$ cat config.mk
export PLATFORM = asap7
export DESIGN_NAME = serial_adder_ctrl
export DESIGN_NICKNAME = d
export VERILOG_FILES = /design/src/rtl/serial_adder_ctrl.sv
export SDC_FILE = /design/constraint.sdc
export NUM_CORES = 1
export LEC_CHECK = 0
export ABC_AREA = 1
export CELL_PAD_IN_SITES_DETAIL_PLACEMENT = 0
export CELL_PAD_IN_SITES_GLOBAL_PLACEMENT = 2
export CORE_MARGIN = 3
export CORE_UTILIZATION = 43
export CORNER = BC
export CTS_CLUSTER_DIAMETER = 30
export DETAILED_ROUTE_END_ITERATION = 8
export DONT_BUFFER_PORTS = 1
export GPL_ROUTABILITY_DRIVEN = 0
export PLACE_DENSITY = 0.81
export SYNTH_ARGS = -nofsm -noshare
export SYNTH_HDL_FRONTEND = slang
export SYNTH_SLANG_ARGS = --single-unit
$ cat constraint.sdc
# times in ps, capacitances in fF
create_clock -name clk -period 215 [get_ports clk]
set_clock_uncertainty 10 [all_clocks]
set_input_delay 21.5 -clock clk [delete_from_list [all_inputs] [get_ports clk]]
set_output_delay 21.5 -clock clk [all_outputs]
set_load 5 [all_outputs]
$ cat src/rtl/serial_adder_ctrl.sv
// Bit-serial adder controller.
// Sequences one full-adder cell (two half-adder stages plus an OR for the
// carry) across WIDTH-bit operands, LSB first, one bit per clock. A
// start/busy/done handshake fronts the datapath. The sum and carry outputs
// hold their last result until the next completion or reset.
module serial_adder_ctrl #(
  parameter int WIDTH = 8
) (
  input  logic             clk,
  input  logic             rst_n,
  input  logic             start,
  input  logic [WIDTH-1:0] in_a,
  input  logic [WIDTH-1:0] in_b,
  output logic             busy,
  output logic             done,
  output logic [WIDTH-1:0] sum,
  output logic             carry
);

  localparam int CW = $clog2(WIDTH);

  typedef enum logic [1:0] {
    IDLE = 2'd0,
    RUN  = 2'd1,
    DONE = 2'd2
  } state_t;

  state_t           state;
  state_t           state_next;
  logic [WIDTH-1:0] a_sr;
  logic [WIDTH-1:0] b_sr;
  logic [WIDTH-1:0] res_sr;
  logic             c_reg;
  logic [CW-1:0]    cnt;

  logic accept;
  logic last;

  // Full-adder cell built from two half-adder stages.
  logic ha1_s, ha1_c;
  logic ha2_s, ha2_c;
  logic s_bit, c_next;

  assign ha1_s  = a_sr[0] ^ b_sr[0];
  assign ha1_c  = a_sr[0] & b_sr[0];
  assign ha2_s  = ha1_s ^ c_reg;
  assign ha2_c  = ha1_s & c_reg;
  assign s_bit  = ha2_s;
  assign c_next = ha1_c | ha2_c;

  // start is honoured only outside RUN, so operands offered mid-operation
  // never disturb the shift registers.
  assign accept = start && (state != RUN);
  assign last   = (cnt == CW'(WIDTH - 1));

  // Status outputs decode straight from the state register, so they are
  // glitch-free and have no path from any input.
  assign busy = (state == RUN);
  assign done = (state == DONE);

  // State register.
  always_ff @(posedge clk or negedge rst_n) begin
    if (!rst_n) begin
      state <= IDLE;
    end else begin
      // NOTE: clocked state uses non-blocking assignments so every flop
      // samples the pre-edge values, independent of statement order.
      state <= state_next;
    end
  end

  // Next-state logic.
  always_comb begin
    // NOTE: default assignment first so no path leaves state_next
    // unassigned, which would otherwise infer a latch.
    state_next = state;
    case (state)
      IDLE:    if (start) state_next = RUN;
      RUN:     if (last)  state_next = DONE;
      DONE:    state_next = start ? RUN : IDLE;
      default: state_next = IDLE;
    endcase
  end

  // Operand capture, bit-serial add, and result publication on the last bit.
  always_ff @(posedge clk or negedge rst_n) begin
    if (!rst_n) begin
      a_sr   <= '0;
      b_sr   <= '0;
      res_sr <= '0;
      c_reg  <= 1'b0;
      cnt    <= '0;
      sum    <= '0;
      carry  <= 1'b0;
    end else if (accept) begin
      a_sr   <= in_a;
      b_sr   <= in_b;
      res_sr <= '0;
      c_reg  <= 1'b0;
      cnt    <= '0;
    end else if (state == RUN) begin
      a_sr   <= a_sr >> 1;
      b_sr   <= b_sr >> 1;
      res_sr <= {s_bit, res_sr[WIDTH-1:1]};
      c_reg  <= c_next;
      if (last) begin
        // The final bit goes straight into sum; the counter stays put so it
        // never wraps within an operation.
        sum   <= {s_bit, res_sr[WIDTH-1:1]};
        carry <= c_next;
      end else begin
        cnt <= cnt + 1'b1;
      end
    end
  end

endmodule

=== Yosys cells after proc, flatten, opt, wreduce, memory -nomap -nowiden ===
Cells that the tools add are included.

* Register bits after elaboration: 39
* Latch bits: 0
* Bits in writable memories: 0
* ROM bits: 0
* Bits of input ports: 19
* Output and inout bits: 11
* Logic and storage cells: 43
* Memories kept: 0

* Add/subtract/negate cells: 1
* Multipliers: 0
* Div/mod/pow operators: 0
* Order comparisons: 0
* Eq/ne operators: 7
* Shift operators: 0
* Muxes and demuxes: 15
* Bitwise gates (word level): 6
* Reduce and logical (&&, ||, !) cells: 6

{| class="wikitable"
|+ Operators with widths
! kind !! number
|-
| 8-bit two-way mux || 6
|-
| 3-bit two-way mux || 3
|-
| 2-bit case mux with 3 select lines || 1
|-
| 2-bit two-way mux || 2
|-
| 2-bit by 1-bit inequality test with 1-bit output (second input constant) || 2
|-
| 2-bit inequality test (second input constant) || 2
|-
| 2-bit AND reduction || 2
|-
| 3-bit by 1-bit adder with 3-bit output (second input constant) || 1
|-
| 3-bit == test (second input constant) || 1
|-
| 1-bit two-way mux || 3
|-
| 3-bit AND reduction || 1
|-
| 1-bit bitwise AND || 2
|-
| 2-bit by 1-bit == test with 1-bit output (second input constant) || 1
|-
| 2-bit == test (second input constant) || 1
|-
| 2-bit logical NOT || 1
|-
| 2-bit nonzero test || 1
|-
| 1-bit bitwise XOR || 2
|-
| 1-bit logical AND || 1
|-
| 1-bit inverter || 1
|-
| 1-bit OR || 1
|}

=== Logic depth before layout (Yosys ltp) ===
Gate-level depths: netlist of the first run.

* Depth in word-level cells: 5
* Mapped depth: 6
* Gate-level depth less buffers: 5

=== Least setup slack after synthesis of the first run ===
Ideal clock, no wire load.

* Path kind: register -> register
* Start point: register state[0]
* End point: register a_sr[1]
* Arrival time: 141.9 ps
* Required time: 190.2 ps
* Slack: 48.3 ps
* Stages on the path, launching flop included: 6
* Path buffers: 0
* Period minus slack after synthesis: 166.7 ps
* Cells stage by stage: DFFASRHQNx1 -> INVx4 -> AOI21x1 -> INVx4 -> OR2x2 -> NAND2x2

* Cells in the longest elaborated chain, start to end: 3
* Elaborated cells on any way between the ends: 5

{| class="wikitable"
|+ Ends and longest elaborated chain
! element !! line !! text
|-
| start: declaration || 28 || <nowiki>state_t state;</nowiki>
|-
| start signal: assignment || 68 || <nowiki>state <= state_next;</nowiki>
|-
| 2-bit by 1-bit inequality test with 1-bit output || 53 || <nowiki>assign accept = start && (state != RUN);</nowiki>
|-
| 1-bit logical AND || 53 ||
|-
| 8-bit two-way mux / 2-bit nonzero test (equally long branches) || - ||
|-
| end signal: assignment || 96 || <nowiki>a_sr <= in_a;</nowiki>
|-
| end signal: assignment || 102 || <nowiki>a_sr <= a_sr >> 1;</nowiki>
|-
| end: declaration || 30 || <nowiki>logic [WIDTH-1:0] a_sr;</nowiki>
|}

Parallel ways exist; a longest one is shown, timed or not.
A chain may end at the register's enable or synchronous reset.

=== Worst setup path after layout of the first run ===
* Start point: register state[0]
* End point: register b_sr[3]

* Cells in the longest elaborated chain, start to end: 3
* Elaborated cells on any way between the ends: 5

{| class="wikitable"
|+ Ends and longest elaborated chain
! element !! line !! text
|-
| 2-bit by 1-bit inequality test with 1-bit output || 53 ||
|-
| 1-bit logical AND || 53 ||
|-
| 8-bit two-way mux / 2-bit nonzero test (equally long branches) || - ||
|-
| end signal: assignment || 97 || <nowiki>b_sr <= in_b;</nowiki>
|-
| end signal: assignment || 103 || <nowiki>b_sr <= b_sr >> 1;</nowiki>
|-
| end: declaration || 31 || <nowiki>logic [WIDTH-1:0] b_sr;</nowiki>
|}

Parallel ways exist; a longest one is shown, timed or not.

==> results_dict.tcl, run 1 <==
set metrics [dict create \
    outcome "finished with violations" \
    violations "hold timing" \
    ant_nets 0 \
    grt_start_max_net_pins 39 \
    viasPerCell 5.17 \
    cts-root-buf "BUFx2" \
    grtUsageTotal_pct 3.50 \
    htree_levels 2 \
    peakVddDrop_v 0.00639 \
    syn_area_per_cell_um2 0.153 \
    drc 0 \
    grt_pass1_wl_um 895 \
    leakagePower_nw 16.8 \
    synth.distinct_cells 20 \
    synth_comb_area_leader "simple AND/OR/NAND/NOR gates" \
    port_buffers 0 \
    slew_violations 0 \
    n_antenna_cell 0 \
    start_util_pct 45.3 \
    finalHoldViolCount 1 \
    crit_required_ps 232 \
    multi_input_area_um2 12.0 \
    core_um2 63.4 \
    min_path_type "in -> async" \
    drt-pass1-iter-count 4 \
    report.final.setup_viol 0 \
    die_w_um 14.2 \
    grt_pass1_vias 1863 \
    synth-compound-area-share_pct 16.1 \
    final-seq-area_um2 14.4 \
    syn_to_final_growth_pct 26.4 \
    rrSetupSlack_ps 11 \
    synthCells 188 \
    n_fill_cell 341 \
    insertion_delay_ps 39 \
    critPathCaptureType "flip-flop" \
    final_layout_size_suffix_gt1_share_pct 33.9 \
    hold_buffers 53 \
    cts_buffers 5 \
    cp_max_fo 12 \
    dp_hpwl_um 392 \
    maxCapViolCount 0 \
    cts_setup_buffers 0 \
    synthXorXnorAreaFrac_pct 0 \
    r2r_cells 8 \
    synthAdderAreaFrac_pct 0.711 \
    synth_ff_type "DFFASRHQNx1" \
    yosys.area_share.simple_pct 25.0 \
    worstSetupStartpoint "state[0]" \
    top_regs "a_sr x8, b_sr x8, sum x8" \
    die_h_um 14.2 \
    nets 302 \
    fmax_mhz 4900 \
    clkTransAtPathRegs_ps 27 \
    synth_area_um2 28.7 \
    rr_startpoint "state[0]" \
    rows 29 \
    ioPinCount 30 \
    wl_per_cell_um 1.56 \
    p_per_area_nw_per_um2 37500 \
    cp.arrival_ps 221 \
    worst_hold_slack_ps -0.341 \
    tns_ps 0 \
    via_count 1763 \
    fin_util_pct 57.2 \
    ctsResizeCount 0 \
    cts_buffer_depth 2 \
    period_share_pct 94.9 \
    grt_remaining_overflow 0 \
    die_area_um2 201 \
    r2r-end "b_sr[3]" \
    worst_pin_slew_ps 131 \
    rsz0062_at_grt "no" \
    tritoncts "done" \
    slew_headroom_pct 59.2 \
    clock-sinks 38 \
    synth_warnings 1 \
    startpoint_type "flip-flop" \
    fin_crit_ps 204 \
    crit_type "reg -> reg" \
    ys_seq_area_share_pct 50.2 \
    async_flop_share_pct 100 \
    finalWirelength_um 532 \
    ys_seq_elements 38 \
    drtIter0Drc 66 \
]
==> worst max-delay path, cell delays in order (launching register included) <==
cell	delay, ps
DFFASRHQNx1	59
INVx4	13
NAND2x2	23
BUFx3	28
NOR2x1	11
AOI21x1	7
BUFx2	18
NAND2x2	7
BUFx2	13
==> cell usage in the layout (no fill, tap or decap) <==
cell type    synthesis  final
NAND2x1             24     24
INVx1               29     29
INVx3                0      1
AOI21x1             16     16
BUFx6f               4      1
BUFx12               0      2
INVx4                2      2
NOR2x2               2      2
DFFASRHQNx1         38     38
BUFx3                0      2
NAND2x2             12     12
FAx1                 1      1
NOR2x1              24     24
NAND3x1              1      1
TIEHIx1              1     38
AO22x1               1      1
OAI21x1             11     11
AO21x2               8      8
BUFx2                0     58
OAI22x1              3      3
NOR3x1               1      1
OR2x2                7      7
OA21x2               1      1
==> cell type report <==
type | instances | area share [%]
clock buffers | 7 | 2.29
clock inverters | 1 | 0.201
inverters | 31 | 3.98
multi-input cells | 112 | 33.1
flip-flops and latches | 38 | 39.7
well taps | 58 | 4.66
tie cells | 38 | 4.58
repair buffers | 56 | 11.5
==> cells in the mapped netlist, types with 2 or more instances <==
master       number  share of area [%]
OAI22x1           3                1.5
NOR2x2            2                1.0
OAI21x1          11                4.5
INVx1            29                4.4
AO21x2            8                2.8
DFFASRHQNx1      38                 50
AOI21x1          16                6.5
OR2x2             7                2.1
BUFx6f            4                2.0
NAND2x1          24                7.3
NOR2x1           24                7.3
INVx4             2               0.61
NAND2x2          12                6.1
BUFx4f            2               0.81
==> where the power goes <==
group	internal (mW)	leakage [nW]	switching, mW
Clock	0.0970	0.723	0.0923
Combinational	0.282	12.0	0.404
Sequential	0.392	4.14	0.0953
==> routing by layer <==
metal	GRT usage (%)	wire length (um)	part of all wire, %	up-vias
M7	0	0	0	-
M6	0	0	0	0
M5	1.44	30	5.6	0
M4	2.19	56	11	20
M3	6.60	250	47	73
M2	6.92	194	36	951
M1	-	-	-	719
==> how the worst max path moves through the flow <==
stage,end,slack [ps],cells after the start
after detailed placement,a_sr[6],39,5
after floorplan,a_sr[1],48,5
after global placement,a_sr[7],41,4
after global routing,b_sr[3],4,8
after CTS,b_sr[3],11,8
final,b_sr[3],11,8
==> kinds of logic (layout without fill, tap and decap cells) <==
| family | after synthesis | after routing |
|---|---|---|
| adder cells (fa/ha/maj) | 1 | 1 |
| buffers and inverters | 37 | 95 |
| AND/OR/NAND/NOR | 71 | 71 |
| flip-flops | 38 | 38 |
| other | 1 | 38 |
| AO/OA/AOI/OAI | 40 | 40 |
==> per-stage QoR <==
step                      hold WS (ps)  setup WS, ps  area [um^2]  std cells  total power, mW
after global routing              1.71          4.39         36.3        341             1.42
after floorplan                  -5.40          48.3         30.3        225             1.04
after detailed placement         -3.95          38.9         31.5        280             1.06
final                           -0.341          10.9         36.3        341             1.36
after CTS                         1.60          11.4         36.3        341             1.37
after global placement           -3.07          40.5         31.5        280             1.06
Note: power is estimated with default switching activity, not from simulation.
==> inputs of run 2 (changes only) <==
==> constraint.sdc (replaced) <==
# times in ps, capacitances in fF
create_clock -name clk -period 215 [get_ports clk]
set_clock_uncertainty 10 [all_clocks]
set_input_delay 0 -clock clk [delete_from_list [all_inputs] [get_ports clk]]
set_output_delay 0 -clock clk [all_outputs]
set_load 5 [all_outputs]
==> results_dict.tcl, run 2 (synthesis results as in run 1) <==
set metrics [dict create \
    cts-root-buf "BUFx2" \
    cts_buffers 5 \
    n_fill_cell 323 \
    viasPerCell 5.13 \
    cts_setup_buffers 0 \
    slew_violations 0 \
    top_regs "a_sr x8, b_sr x8, sum x8" \
    peakVddDrop_v 0.00626 \
    maxCapViolCount 0 \
    min_path_type "in -> async" \
    drc 0 \
    insertion_delay_ps 39 \
    layout_common_cells "94 x BUFx2, 38 x DFFASRHQNx1, 38 x TIEHIx1" \
    cts_buffer_depth 2 \
    crit_type "reg -> reg" \
    ctsResizeCount 0 \
    tritoncts "done" \
    leakagePower_nw 18.4 \
    startpoint_type "flip-flop" \
    multi_input_area_um2 12.0 \
    ioPinCount 30 \
    drtIter0Drc 51 \
    start_util_pct 45.3 \
    worst_pin_slew_ps 127 \
    finalHoldViolCount 0 \
    syn_to_final_growth_pct 35.5 \
    wl_per_cell_um 1.52 \
    dp_hpwl_um 392 \
    report.final.setup_viol 0 \
    tns_ps 0 \
    worst_hold_slack_ps 2.12 \
    port_buffers 0 \
    post_dp_cell_area_um2 31.5 \
    outcome "completed" \
    layout_commonest_cell "BUFx2" \
    nets 338 \
    cp_max_fo 12 \
    die_area_um2 201 \
    via_count 1935 \
    critPathCaptureType "flip-flop" \
    finalWirelength_um 574 \
    rsz0062_at_grt "no" \
    core_um2 63.4 \
    grt_pass1_wl_um 958 \
    rows 29 \
    die_w_um 14.2 \
    grtUsageTotal_pct 3.73 \
    drt-pass1-iter-count 2 \
    final_layout_size_suffix_gt1_share_pct 41.4 \
    final_area_um2 38.9 \
    grt_remaining_overflow 0 \
    p_per_area_nw_per_um2 35400 \
    ant_nets 0 \
    period_share_pct 96.0 \
    final-seq-area_um2 14.4 \
    fmax_mhz 4840 \
    grt_start_max_net_pins 39 \
    htree_levels 2 \
    die_h_um 14.2 \
    crit_required_ps 232 \
    n_antenna_cell 0 \
    clkTransAtPathRegs_ps 27 \
    grt_pass1_vias 2013 \
    fin_crit_ps 206 \
    slew_headroom_pct 60.2 \
    cp.arrival_ps 224 \
    clock-sinks 38 \
]
==> run 2: cell count changes in the layout (fill, tap and decap cells not counted) <==
cell	before	now
BUFx2	58	94
==> run 2: path summary, 6_finish.rpt <==
kind                       startpoint       to  slack [ps]  depth (start not counted)
min in group clk              in_a[7]  a_sr[7]           5                          7
min                             rst_n   sum[6]           2                          4
max reg2reg                  state[0]  b_sr[3]           9                          8
min reg2reg                    sum[6]   sum[6]          28                          1
max in group asynchronous       rst_n  a_sr[6]         164                          4
max                          state[0]  b_sr[3]           9                          8
==> run 2: power by group <==
part / switching (mW) / total, mW / internal, mW
clock network: 0.0922 / 0.189 / 0.0970
registers: 0.0953 / 0.487 / 0.392
logic: 0.410 / 0.703 / 0.293
total: 0.597 / 1.38 / 0.782
==> run 2: layer usage <==
layer / share of wire, % / up-vias / wire, um / GRT usage, %
M1: - / 791 / - / -
M2: 33 / 1045 / 191 / 6.98
M3: 52 / 81 / 297 / 7.76
M4: 11 / 18 / 66 / 2.35
M5: 3.3 / 0 / 19 / 1.01
M6: 0 / 0 / 0 / 0
M7: 0 / - / 0 / 0
==> run 2: timing repair <==
| action | 4_1_cts | 5_1_grt |
|---|---|---|
| setup endpoints to repair | 0 | 0 |
| endpoints found under the hold margin | 66 | 1 |
| hold buffers | 88 | 1 |
==> run 2: per-stage QoR <==
step	power, mW	std cells	util, %	setup slack, ps
after CTS	1.38	376	61.3	11.4
final	1.38	377	61.4	8.56
after detailed placement	1.06	280	49.7	38.9
after global routing	1.44	377	61.4	1.96
after global placement	1.06	280	49.7	40.5
after floorplan	1.04	225	-	48.3
==> run 2: cell type report <==
| class | instances | share of cell area (%) |
|---|---|---|
| tie | 38 | 4.27 |
| multi-input combinational | 112 | 30.9 |
| timing repair buffer | 92 | 17.5 |
| clock inverter | 1 | 0.187 |
| inverter | 31 | 3.71 |
| sequential | 38 | 37.0 |
| tap | 58 | 4.34 |
| clock buffer | 7 | 2.13 |
==> run 2: worst max-delay path: stages (launching register included) <==
cell         delay, ps
DFFASRHQNx1         59
INVx4               13
NAND2x2             23
BUFx3               29
NOR2x1              12
AOI21x1              8
BUFx2               18
NAND2x2              7
BUFx2               13
